**src/rtl/usb_rx_bit_decoder.sv**
```systemverilog
// USB receive bit decoder: edge-locked bit timing, NRZI decode, bit unstuffing, LSB-first byte assembly, EOP detection.
// Optional define RX_SYNC_CHECK_EN: the first byte of each packet must be SYNC (0x80) and is consumed silently.
module usb_rx_bit_decoder #(
    parameter int CLKS_PER_BIT = 8,
    parameter int STUFF_LEN    = 6
) (
    input  logic       clk,
    input  logic       n_rst,
    input  logic       d_plus_sync,
    input  logic       d_minus_sync,
    output logic [7:0] rx_byte,
    output logic       byte_valid,
    output logic       eop,
    output logic       rx_err,
    output logic       rx_active
);
    localparam int CNT_W  = $clog2(CLKS_PER_BIT);
    localparam int ONES_W = $clog2(STUFF_LEN + 1);
    localparam logic [CNT_W-1:0]  CNT_MAX  = CNT_W'(CLKS_PER_BIT - 1);
    localparam logic [CNT_W-1:0]  CNT_MID  = CNT_W'(CLKS_PER_BIT / 2 - 1);
    localparam logic [ONES_W-1:0] ONES_MAX = ONES_W'(STUFF_LEN);

    localparam logic [1:0] ST_IDLE = 2'd0;
    localparam logic [1:0] ST_RECV = 2'd1;
    localparam logic [1:0] ST_EOP  = 2'd2;
    localparam logic [1:0] ST_ERR  = 2'd3;

    logic [1:0]        state;
    logic              d_plus_q;
    logic              prev_level;
    logic [CNT_W-1:0]  cnt;
    logic [2:0]        bit_cnt;
    logic [ONES_W-1:0] ones_cnt;
    logic [1:0]        se0_cnt;
    logic [2:0]        j_cnt;
    logic              se0_seen;
    logic [7:0]        shift_reg;
`ifdef RX_SYNC_CHECK_EN
    logic              first_byte;
`endif

    logic       edge_det;
    logic       strobe;
    logic       se0;
    logic       dec_bit;
    logic [7:0] next_byte;

    assign edge_det  = d_plus_sync ^ d_plus_q;
    assign strobe    = (cnt == CNT_MID);
    assign se0       = !d_plus_sync && !d_minus_sync;
    assign dec_bit   = (d_plus_sync == prev_level);
    assign next_byte = {dec_bit, shift_reg[7:1]};

    // Bit timer: every line edge re-centres the sampling point half a bit later.
    always_ff @(posedge clk or negedge n_rst) begin
        if (!n_rst) begin
            d_plus_q <= 1'b1;
            cnt      <= '0;
        end else begin
            d_plus_q <= d_plus_sync;
            if (edge_det || cnt == CNT_MAX)
                cnt <= '0;
            else
                cnt <= cnt + 1'b1;
        end
    end

    always_ff @(posedge clk) begin
        if (state == ST_RECV && strobe && !se0 && ones_cnt != ONES_MAX)
            shift_reg <= next_byte;
    end

    always_ff @(posedge clk or negedge n_rst) begin
        if (!n_rst) begin
            state      <= ST_IDLE;
            prev_level <= 1'b1;
            bit_cnt    <= '0;
            ones_cnt   <= '0;
            se0_cnt    <= '0;
            j_cnt      <= '0;
            se0_seen   <= 1'b0;
            rx_byte    <= 8'h00;
            byte_valid <= 1'b0;
            eop        <= 1'b0;
            rx_err     <= 1'b0;
            rx_active  <= 1'b0;
`ifdef RX_SYNC_CHECK_EN
            first_byte <= 1'b1;
`endif
        end else begin
            byte_valid <= 1'b0;
            eop        <= 1'b0;
            rx_err     <= 1'b0;
            case (state)
                ST_IDLE: begin
                    if (edge_det && !d_plus_sync && d_minus_sync) begin
                        state      <= ST_RECV;
                        rx_active  <= 1'b1;
                        prev_level <= 1'b1;
                        bit_cnt    <= '0;
                        ones_cnt   <= '0;
                        se0_cnt    <= '0;
                        j_cnt      <= '0;
                        se0_seen   <= 1'b0;
`ifdef RX_SYNC_CHECK_EN
                        first_byte <= 1'b1;
`endif
                    end
                end
                ST_RECV: begin
                    if (strobe) begin
                        if (se0) begin
                            state   <= ST_EOP;
                            se0_cnt <= 2'd1;
                            bit_cnt <= '0;
                            if (bit_cnt != 3'd0)
                                rx_err <= 1'b1;
                        end else begin
                            prev_level <= d_plus_sync;
                            if (ones_cnt == ONES_MAX) begin
                                // After a full run of ones only a stuffed 0 is legal.
                                if (dec_bit) begin
                                    rx_err <= 1'b1;
                                    state  <= ST_ERR;
                                end else begin
                                    ones_cnt <= '0;
                                end
                            end else begin
                                ones_cnt <= dec_bit ? ones_cnt + 1'b1 : '0;
                                if (bit_cnt == 3'd7) begin
                                    bit_cnt <= '0;
`ifdef RX_SYNC_CHECK_EN
                                    first_byte <= 1'b0;
                                    if (!first_byte) begin
                                        rx_byte    <= next_byte;
                                        byte_valid <= 1'b1;
                                    end else if (next_byte != 8'h80) begin
                                        rx_err <= 1'b1;
                                        state  <= ST_ERR;
                                    end
`else
                                    rx_byte    <= next_byte;
                                    byte_valid <= 1'b1;
`endif
                                end else begin
                                    bit_cnt <= bit_cnt + 1'b1;
                                end
                            end
                        end
                    end
                end
                ST_EOP: begin
                    if (strobe) begin
                        if (se0) begin
                            if (se0_cnt == 2'd2) begin
                                rx_err <= 1'b1;
                                state  <= ST_ERR;
                            end else begin
                                se0_cnt <= se0_cnt + 1'b1;
                            end
                        end else if (d_plus_sync) begin
                            eop       <= 1'b1;
                            state     <= ST_IDLE;
                            rx_active <= 1'b0;
                        end else begin
                            rx_err <= 1'b1;
                            state  <= ST_ERR;
                        end
                    end
                end
                default: begin
                    // Recovery waits for a long idle J run or an SE0-then-J ending.
                    if (strobe) begin
                        if (se0) begin
                            se0_seen <= 1'b1;
                            j_cnt    <= '0;
                        end else if (d_plus_sync) begin
                            if (se0_seen || j_cnt == 3'd7) begin
                                state     <= ST_IDLE;
                                rx_active <= 1'b0;
                            end else begin
                                j_cnt <= j_cnt + 1'b1;
                            end
                        end else begin
                            j_cnt    <= '0;
                            se0_seen <= 1'b0;
                        end
                    end
                end
            endcase
        end
    end
endmodule

```
**config.mk**
```make
export PLATFORM = ihp-sg13g2
export DESIGN_NAME = usb_rx_bit_decoder
export DESIGN_NICKNAME = d
export VERILOG_FILES = /design/src/rtl/usb_rx_bit_decoder.sv
export SDC_FILE = /design/constraint.sdc
export NUM_CORES = 1
export LEC_CHECK = 0
export BUFFER_PORTS_ARGS = -buffer_cell sg13g2_buf_2
export CORE_MARGIN = 18
export CORE_UTILIZATION = 63
export CTS_CLUSTER_SIZE = 5
export DETAILED_ROUTE_END_ITERATION = 6
export GPL_ROUTABILITY_DRIVEN = 0
export GPL_TIMING_DRIVEN = 0
export PLACE_DENSITY = 0.86
export SLEW_MARGIN = 10
export SYNTH_ARGS = -nofsm -noshare
export SYNTH_HDL_FRONTEND = slang
export SYNTH_SLANG_ARGS = --single-unit
```
**constraint.sdc**
```tcl
create_clock -name clk -period 2 [get_ports clk]
set_input_delay 0 -clock clk [delete_from_list [all_inputs] [get_ports clk]]
set_output_delay 0 -clock clk [all_outputs]
set_load 0.1 [all_outputs]
```
==> results of run 1 <==
==> synth_stat cells, drive strengths merged (2+ instances only) <==
master / n
buf: 6
and3: 2
nor2: 19
nand3: 4
nand3b: 5
or2: 3
mux2: 17
dfrbpq: 38
a22oi: 4
nor2b: 5
a221oi: 3
xnor2: 2
a21oi: 9
nand2: 13
nor3: 11
inv: 7
nand2b: 10
o21ai: 28
==> worst reg2reg max path: stages (launching register included) <==
cell and delay (ps):
dfrbpq_1 230, nand2_1 110, nor2_2 140, nand3_1 110, buf_4 100, buf_1 180
nor2_2 110, buf_8 80, buf_1 200, mux2_1 220
==> report_power, final <==
part,internal [mW],switching (mW)
sequential,1.17,0.0851
combinational,0.149,0.207
clock,0.168,0.161
total,1.49,0.453
==> through the flow <==
step	area, um^2	hold WS, ps	total power [mW]	utilization	setup slack, ps
2_1_floorplan	3510	97.0	1.51	-	954
3_3_place_gp	3640	287	1.58	0.691	871
3_5_place_dp	3710	199	1.61	0.703	424
4_1_cts	3870	99.8	1.95	0.733	411
5_1_grt	3870	102	2.03	0.733	262
6_report	3870	105	1.94	0.733	404
==> cells by family (layout without fill, tap and decap cells) <==
family / Yosys count / in the layout / synth area share
flops: 38 / 38 / 0.537
compound gates: 45 / 45 / 0.126
other cells: 1 / 7 / 0.00210
buf+inv: 13 / 49 / 0.0356
xor+xnor: 3 / 3 / 0.0126
mux: 17 / 17 / 0.0891
simple gates: 75 / 75 / 0.197
==> layer usage <==
| layer | global-route usage | part of all wire | vias to the layer above |
|---|---|---|---|
| Metal2 | 0.187 | 0.51 | 679 |
| Metal5 | 0 | 0 | - |
| Metal3 | 0.101 | 0.43 | 71 |
| Metal4 | 0.00120 | 0.061 | 0 |
| Metal1 | - | - | 780 |
==> final timing paths <==
kind | endpoint | slack [ps]
min in group asynchronous | rx_err | 330
max in group asynchronous | rx_byte[1] | 1120
hold / removal | rx_err | 100
hold reg to reg | bit_cnt[2] | 320
setup reg to reg | rx_byte[6] | 400
setup / recovery | rx_byte[6] | 400
==> cell type report <==
| type | count | area [um^2] | share of cell area |
|---|---|---|---|
| tie | 7 | 50.8 | 0.0131 |
| inverter | 7 | 38.1 | 0.00985 |
| sequential | 38 | 1860 | 0.481 |
| timing repair buffer | 25 | 218 | 0.0563 |
| clock inverter | 2 | 10.9 | 0.00282 |
| buffer | 6 | 85.3 | 0.0221 |
| multi-input combinational | 140 | 1470 | 0.381 |
| clock buffer | 9 | 131 | 0.0338 |
==> flow_summary_export.csv, run 1 <==
group,metric,value,unit
timing,finalSetupTns,0,ps
cts,cts_tree,"done",
global_route,grt.total_usage,0.0693,
global_route,grt_max_degree,9,
timing,timing.fmax,626,MHz
cts,post_cts_hold_buffer_count,1,
logic_synthesis,post_synth.cell_area_avg,18.0,um^2
critical_path,end_kind,"flip-flop",
timing,fanout_violations,0,
cts,clock_tree_root_driver_cell,"buf_4",
cts,clkSinkCount,38,
critical_path,cp-start-kind,"flip-flop",
detailed_routing,wl_metal4,340,um
logic_synthesis,synth_flop_cell,"dfrbpq_1",
finish,layout.nets,238,
timing,rsz0062_at_grt,"false",
cts,postCtsSetupRepairBufs,0,
detailed_routing,detail_route.wl_per_cell,23.9,um
critical_path,critical_path_peak_fanout,8,
die,tap-cell-count,0,
global_route,grt_pass1_vias,1512,
die,std_cell_rows,19,
placement,hpwlAfterDp,4170,um
power,peakVddDrop,2.81,mV
timing,timing_hold_violations_final,0,
global_route,grt_overflow_total,0,
critical_path,worst_path_largest_cell_delay,230,ps
cts,post_cts.resized_instances,0,
detailed_routing,detail_route.wirelength.metal2,2860,um
critical_path,critical_path.cell_chain,"nand2_1 > nor2_2 > nand3_1 > buf_4 > buf_1 > nor2_2 > buf_8 > buf_1 > mux2_1",
die,design.core.area,5270,um^2
hold_path,min_delay_path_depth,3,
power,leakage,109,nW
finish,areaGrowthSynthToFinish,11.6,%
die,design.die.area,12100,um^2
global_route,global_route_wire_length_before_repair,9280,um
timing,timing.final.crit_share,0.798,
logic_synthesis,post_synth_inst_count,192,
detailed_routing,finalWirelength,5590,um
finish,finish.cell_count_without_fillers,234,
critical_path,cp_slowest_cell,"dfrbpq_1",
finish,most-common-layout-cells,"38 x dfrbpq_1, 28 x o21ai_1, 17 x mux2_1",
detailed_routing,routed-wl-metal3,2390,um
critical_path,cpLargestDelayFamily,"buffers and inverters",
hold_path,timing.hold.worst.class,"input port to flip-flop",
timing,final.min_clock_period,1600,ps
cts,clk-insertion-delay-late,220,ps
power,power_density,503,nW/um^2
timing,setup-violations-final,0,
critical_path,arrival,1700,ps
timing,worst_pin_slew,264,ps
logic_synthesis,synth.largest_area_cell,"dfrbpq_1",
detailed_routing,violation_count_after_the_first_detailed_route_iteration,101,
finish,layout-drive-gt1-share,0.145,
critical_path,worst-r2r-cell-count,9,
detailed_routing,postRouteAntennaNets,0,
cts,clock_pin_slew_on_the_worst_setup_and_hold_paths,40,ps
die,floorplan.initialDensity,0.657,
cts,maximum_number_of_buffers_from_clock_root_to_sink,2,
global_route,antenna_violations_before_repair,0,
placement,number_of_cells_after_detailed_placement,222,
finish,largest_register_ffs,8,
detailed_routing,drcViolationCount,0,
timing,maxSlewViolCount,0,
logic_synthesis,post_synth_instance_area,3460,um^2
cts,h_tree_levels,3,
critical_path,required,2100,ps
logic_synthesis,yosys_register_bits,38,
finish,n_fill_cell,241,
critical_path,timing.critical_path.buf_inv,4,
logic_synthesis,yosysUniqueCellTypes,30,
die,io_pins,16,
critical_path,levels_on_crit_path,9,
timing,worst_clock_skew,5.45,ps
flow_run,maxCapViolations,0,
finish,insertedDiodeCount,0,
logic_synthesis,post-synth-top-area-fraction,0.537,
timing,slew_headroom,0.895,
die,die_w,110,um
finish,mostFrequentLayoutCell,"dfrbpq_1",
logic_synthesis,synth_seq_area_share,0.537,
detailed_routing,via_to_cell_ratio,6.54,
cts,numCtsBuffers,9,
logic_synthesis,netlist_top_cells_area,"dfrbpq_1 54%, mux2_1 8.9%, o21ai_1 7.3%, nor2_1 3.4%, nand2_1 2.7%",
critical_path,crit-reg2reg-launch,"cnt[0]",
detailed_routing,via_count,1530,
critical_path,startpoint,"cnt[0]",
hold_path,hold_wc_startpoint,"d_minus_sync",
placement,numPortBuffers,15,
detailed_routing,firstDrtPassIters,4,
die,die_y,110,um
outcome,outcome,"finished, final reports clean",
critical_path,critPathKind,"flip-flop to flip-flop",
logic_synthesis,yosysWarnings,1,
Power figures use the tool's default switching activity.
==> inputs of run 2 (changes only) <==
--- a/config.mk
+++ b/config.mk
@@ -5,14 +5,15 @@
 export SDC_FILE = /design/constraint.sdc
 export NUM_CORES = 1
 export LEC_CHECK = 0
+export ABC_AREA = 1
 export BUFFER_PORTS_ARGS = -buffer_cell sg13g2_buf_2
 export CORE_MARGIN = 18
-export CORE_UTILIZATION = 63
+export CORE_UTILIZATION = 59
 export CTS_CLUSTER_SIZE = 5
 export DETAILED_ROUTE_END_ITERATION = 6
 export GPL_ROUTABILITY_DRIVEN = 0
 export GPL_TIMING_DRIVEN = 0
-export PLACE_DENSITY = 0.86
+export PLACE_DENSITY = 0.81
 export SLEW_MARGIN = 10
 export SYNTH_ARGS = -nofsm -noshare
 export SYNTH_HDL_FRONTEND = slang
==> constraint.sdc (replaced) <==
create_clock -name clk -period 1.5 [get_ports clk]
set_input_delay 0 -clock clk [delete_from_list [all_inputs] [get_ports clk]]
set_output_delay 0 -clock clk [all_outputs]
set_load 0.1 [all_outputs]
==> run 2 against run 1 <==
Sequential share of layout area fell by 0.62 points; routed wire length fell by 2.1%; critical path depth up 1; via count rose by 4.3%; final cell count up 20%; count of clock-buffer cells in the layout unchanged; clock skew increased by 1.6 ps; first-iteration DRC count decreased by 25%; critical endpoint unchanged.
==> flow_summary_export.csv, run 2 <==
group,metric,value,unit
global_route,antenna_violations_before_repair,0,
cts,clkSinkCount,38,
detailed_routing,postRouteAntennaNets,0,
detailed_routing,routed-wl-metal3,2340,um
critical_path,required,1590,ps
global_route,grt_overflow_total,0,
detailed_routing,finalWirelength,5480,um
finish,most-common-layout-cells,"72 x nand2_1, 38 x dfrbpq_1, 26 x inv_1",
logic_synthesis,post_synth_inst_count,235,
timing,timing.fmax,718,MHz
die,die_w,113,um
cts,clock_pin_slew_on_the_worst_setup_and_hold_paths,40,ps
critical_path,rr_endpoint,"rx_byte[6]",
die,floorplan.initialDensity,0.605,
placement,hpwlAfterDp,4030,um
global_route,grt_max_degree,9,
logic_synthesis,ys_top_cells_by_count,"72 x nand2_1, 38 x dfrbpq_1, 24 x inv_1, 21 x o21ai_1, 19 x nand3_1",
logic_synthesis,post_synth_instance_area,3490,um^2
logic_synthesis,netlist_top_cells_area,"dfrbpq_1 53%, nand2_1 15%, o21ai_1 5.5%, nand3_1 4.9%, inv_1 3.7%",
logic_synthesis,yosysUniqueCellTypes,24,
finish,areaGrowthSynthToFinish,12.2,%
timing,rsz0062_at_grt,"false",
critical_path,r2r_slack,110,ps
logic_synthesis,synth.largest_area_cell,"dfrbpq_1",
cts,clk-insertion-delay-late,220,ps
flow_run,maxCapViolations,0,
die,std_cell_rows,20,
placement,numPortBuffers,14,
logic_synthesis,yosysWarnings,1,
detailed_routing,via_count,1596,
timing,worst_clock_skew,7.00,ps
timing,maxSlewViolCount,0,
global_route,global_route_wire_length_before_repair,9100,um
power,power_density,758,nW/um^2
power,peakVddDrop,9.00,mV
finish,final_util,0.679,
cts,clock_tree_root_driver_cell,"buf_4",
critical_path,arrival,1480,ps
detailed_routing,wl_metal4,134,um
finish,layout.nets,284,
power,leakage,135,nW
timing,finalSetupTns,0,ps
critical_path,worst_setup_path_endpoint,"rx_byte[6]",
global_route,grt_pass1_vias,1607,
timing,final.min_clock_period,1390,ps
detailed_routing,violation_count_after_the_first_detailed_route_iteration,76,
critical_path,cp-start-kind,"flip-flop",
detailed_routing,firstDrtPassIters,4,
logic_synthesis,post-synth-top-count-cell,"nand2_1",
placement,number_of_cells_after_detailed_placement,263,
global_route,grt.total_usage,0.0657,
finish,mostFrequentLayoutCell,"nand2_1",
logic_synthesis,post-synth-top-area-fraction,0.533,
cts,cts_tree,"done",
critical_path,critPathKind,"flip-flop to flip-flop",
cts,h_tree_levels,3,
finish,finish.cell_count_without_fillers,280,
critical_path,worst-r2r-cell-count,10,
timing,timing.final.crit_share,0.928,
timing,timing_hold_violations_final,0,
die,design.core.area,5770,um^2
timing,fanout_violations,0,
die,design.die.area,12800,um^2
detailed_routing,detail_route.wirelength.metal2,3000,um
die,tap-cell-count,0,
finish,layout-drive-gt1-share,0.129,
logic_synthesis,yosys_register_bits,38,
critical_path,critical_path_peak_fanout,8,
critical_path,crit-reg2reg-launch,"state[1]",
finish,largest_register_ffs,8,
die,die_y,113,um
logic_synthesis,synth_seq_area_share,0.533,
die,io_pins,16,
outcome,outcome,"finished, final reports clean",
detailed_routing,drcViolationCount,0,
critical_path,end_kind,"flip-flop",
timing,setup-violations-final,0,
hold_path,timing.hold.worst.class,"input port to flip-flop",
cts,maximum_number_of_buffers_from_clock_root_to_sink,2,
timing,slew_headroom,0.861,
logic_synthesis,synth_flop_cell,"dfrbpq_1",
critical_path,startpoint,"state[1]",
finish,insertedDiodeCount,0,
detailed_routing,via_to_cell_ratio,5.70,
detailed_routing,detail_route.wl_per_cell,19.6,um
timing,worst_pin_slew,349,ps
logic_synthesis,post_synth.cell_area_avg,14.9,um^2
finish,n_fill_cell,286,
cts,numCtsBuffers,9,
-- run 2: changes by cell type after synthesis, moves of 6 or more --
cell      change
nand2b_1      -6
o21ai_1       -7
inv_1        +17
nand2_1      +59
nand3_1      +15
mux2_1       -16
-- run 2: worst min-delay path by stage --
stage	from	cells after the start	endpoint
2_1_floorplan	n_rst	0	bit_cnt[0]
3_3_place_gp	d_plus_sync	2	d_plus_q
3_5_place_dp	d_plus_sync	2	d_plus_q
4_1_cts	d_minus_sync	3	rx_active
5_1_grt	d_minus_sync	4	rx_err
6_report	d_minus_sync	3	rx_active
-- run 2: logic make-up (layout without fill, tap and decap cells) --
group	Yosys count	after routing	synth area share
and+or+nand+nor	127	127	0.294
DFF	38	38	0.533
AOI/OAI and AO/OA	33	33	0.0862
buffers and inverters	32	71	0.0675
xor gates and xnor gates	3	3	0.0125
other	1	7	0.00208
muxes	1	1	0.00519
-- run 2: per-layer routing --
layer | global-route usage | part of all wire | vias to the layer above
Metal5 | 0 | 0 | -
Metal3 | 0.101 | 0.43 | 30
Metal2 | 0.169 | 0.55 | 698
Metal1 | - | - | 868
Metal4 | 0.00153 | 0.024 | 0
-- run 2: power by group --
part / total, mW / switching [mW] / internal (mW)
Combinational: 0.748 / 0.496 / 0.252
Clock: 0.446 / 0.222 / 0.224
Sequential: 1.77 / 0.0938 / 1.68
-- run 2: layout make-up --
class	count	area, um^2	area share
plain buffers	6	90.7	0.0232
clock buffers	9	131	0.0333
clock inverters	2	10.9	0.00278
inverters	26	145	0.0371
multi-input cells	164	1390	0.354
flip-flops and latches	38	1860	0.475
tie cells	7	50.8	0.0130
repair buffers	28	240	0.0611
-- run 2: per-stage QoR --
stage | worst slack (ps) | area [um^2] | power [mW] | hold slack [ps]
after floorplan | 425 | 3540 | 2.34 | 97.0
after global placement | 257 | 3660 | 2.48 | 170
after detailed placement | -0.239 | 3720 | 2.51 | 169
after CTS | 93.3 | 3900 | 2.96 | 84.0
after global routing | 14.8 | 3920 | 3.14 | 87.6
final | 107 | 3920 | 2.97 | 83.5
-- run 2: what timing repair did --
action,4_1_cts,5_1_grt
hold endpoints to repair,2,0
pin swaps,1,1
hold buffers,1,0
endpoints found under the setup margin,5,4
resized for setup,0,1
setup buffers,3,2
-- run 2: worst max-delay path, cell delays in order (launching register included) --
cell      delay (ps)
dfrbpq_1         170
buf_4             70
buf_1            140
nor2_2           110
nand2_2           80
nor3_2           140
nand3_1          100
buf_4            120
buf_8             80
buf_1            130
o21ai_1          110
==> inputs of run 3 (changes only) <==
--- a/config.mk
+++ b/config.mk
@@ -14,6 +14,7 @@
 export GPL_ROUTABILITY_DRIVEN = 0
 export GPL_TIMING_DRIVEN = 0
 export PLACE_DENSITY = 0.81
+export REMOVE_ABC_BUFFERS = 1
 export SLEW_MARGIN = 10
 export SYNTH_ARGS = -nofsm -noshare
 export SYNTH_HDL_FRONTEND = slang
==> run 3 against run 2 <==
Critical path depth up 3; sequential cell count did not move; setup slack worse by 8.3 ps; via count is 2.9% higher; total power is essentially flat; global-route usage is 0.32 points higher; sequential power about the same; critical path type is now input port to flip-flop; largest power group unchanged; highest routed layer unchanged.
==> flow_summary_export.csv, run 3 (synthesis results as in run 2) <==
group,metric,value,unit
global_route,grt.total_usage,0.0689,
global_route,grt_max_degree,9,
detailed_routing,firstDrtPassIters,4,
global_route,antenna_violations_before_repair,0,
power,peakVddDrop,5.11,mV
cts,cts_tree,"done",
power,power_density,771,nW/um^2
timing,setup-violations-final,0,
detailed_routing,drcViolationCount,0,
detailed_routing,finalWirelength,5740,um
die,std_cell_rows,20,
finish,final_util,0.667,
finish,largest_register_ffs,8,
placement,numPortBuffers,15,
flow_run,maxCapViolations,0,
placement,hpwlAfterDp,4120,um
finish,layout-drive-gt1-share,0.135,
global_route,grt_pass1_vias,1614,
die,die_y,113,um
critical_path,startpoint,"d_plus_sync",
critical_path,worst_setup_path_endpoint,"rx_byte[7]",
critical_path,critPathKind,"input port to flip-flop",
cts,maximum_number_of_buffers_from_clock_root_to_sink,2,
die,design.die.area,12800,um^2
timing,rsz0062_at_grt,"false",
detailed_routing,detail_route.wl_per_cell,20.9,um
finish,most-common-layout-cells,"72 x nand2_1, 38 x dfrbpq_1, 26 x inv_1",
global_route,grt_overflow_total,0,
global_route,global_route_wire_length_before_repair,9450,um
cts,h_tree_levels,3,
critical_path,r2r_slack,110,ps
timing,maxSlewViolCount,0,
cts,numCtsBuffers,9,
finish,insertedDiodeCount,0,
detailed_routing,violation_count_after_the_first_detailed_route_iteration,117,
hold_path,min_delay_path_depth,4,
timing,timing_hold_violations_final,0,
outcome,outcome,"finished, final reports clean",
timing,timing.fmax,714,MHz
timing,slew_headroom,0.903,
die,floorplan.initialDensity,0.605,
critical_path,cp-start-kind,"input port",
critical_path,end_kind,"flip-flop",
cts,clock_pin_slew_on_the_worst_setup_and_hold_paths,50,ps
cts,clkSinkCount,38,
finish,areaGrowthSynthToFinish,10.2,%
timing,final.min_clock_period,1400,ps
finish,mostFrequentLayoutCell,"nand2_1",
detailed_routing,via_count,1643,
die,io_pins,16,
critical_path,worst-r2r-cell-count,11,
cts,clock_tree_root_driver_cell,"buf_4",
detailed_routing,postRouteAntennaNets,0,
timing,worst_pin_slew,243,ps
critical_path,crit-reg2reg-launch,"state[0]",
power,leakage,136,nW
die,design.core.area,5770,um^2
critical_path,critical_path_peak_fanout,8,
critical_path,rr_endpoint,"rx_byte[7]",
detailed_routing,via_to_cell_ratio,5.97,
timing,fanout_violations,0,
timing,worst_clock_skew,9.59,ps
timing,timing.final.crit_share,0.934,
die,die_w,113,um
finish,n_fill_cell,295,
critical_path,arrival,1510,ps
finish,layout.nets,279,
power,p_total,2.97,mW
cts,clk-insertion-delay-late,230,ps
die,tap-cell-count,0,
critical_path,required,1610,ps
hold_path,timing.hold.worst.class,"input port to flip-flop",
run 3: cell types whose count changed in the layout (fill, tap and decap cells not counted), sizes merged:
cell,change
buf,-5
run 3: stage by stage:
step | hold slack [ps] | setup TNS (ps) | instances | setup slack, ps | area (um^2)
2_1_floorplan | 69.7 | -385 | 235 | -48.5 | 3450
3_3_place_gp | 252 | -4050 | 250 | -467 | 3580
3_5_place_dp | 254 | -751 | 260 | -165 | 3650
4_1_cts | 68.5 | 0 | 274 | 9.48 | 3830
5_1_grt | 76.6 | 0 | 275 | 1.16 | 3850
6_report | 82.7 | 0 | 275 | 99.1 | 3850
run 3: worst max-delay path, cell delays in order:
cell and delay, ps:
dlygate4sd3_1 340, buf_2 140, inv_2 80, nand2_1 90
nand2_2 70, nor3_2 130, buf_2 150, nand3_1 100
buf_2 140, buf_2 130, inv_1 50, nand2_1 50
nand2_1 40
run 3: how the worst min path moves through the flow:
stage | startpoint | end | slack (ps)
floorplan | d_plus_sync | d_plus_q | 70
CTS | d_minus_sync | se0_seen | 70
global route | d_minus_sync | se0_seen | 80
finish | d_minus_sync | se0_seen | 80
global placement | d_plus_sync | d_plus_q | 250
detailed placement | d_plus_sync | d_plus_q | 250
run 3: power breakdown:
part / internal (mW) / switching, mW
registers: 1.68 / 0.104
logic: 0.238 / 0.499
clock network: 0.223 / 0.224
total: 2.14 / 0.827
run 3: timing repair:
item / 4_1_cts / 5_1_grt
pin swaps: 2 / 0
hold buffers: 1 / 0
gates resized for setup: 2 / 3
setup buffers: 2 / 1
hold endpoints to repair: 1 / 0
setup endpoints to repair: 7 / 6
run 3: area by class of cell:
type | count | area [um^2] | area share
Multi-Input combinational cell | 164 | 1400 | 0.363
Clock buffer | 9 | 131 | 0.0339
Tie cell | 7 | 50.8 | 0.0132
Inverter | 26 | 145 | 0.0377
Clock inverter | 2 | 10.9 | 0.00283
Sequential cell | 38 | 1860 | 0.484
Timing Repair Buffer | 29 | 254 | 0.0660
run 3: metal layers:
metal,track usage,vias up,wire [um]
Metal1,-,857,-
Metal5,0,-,0
Metal3,0.101,33,2470
Metal4,0,0,146
Metal2,0.185,753,3120
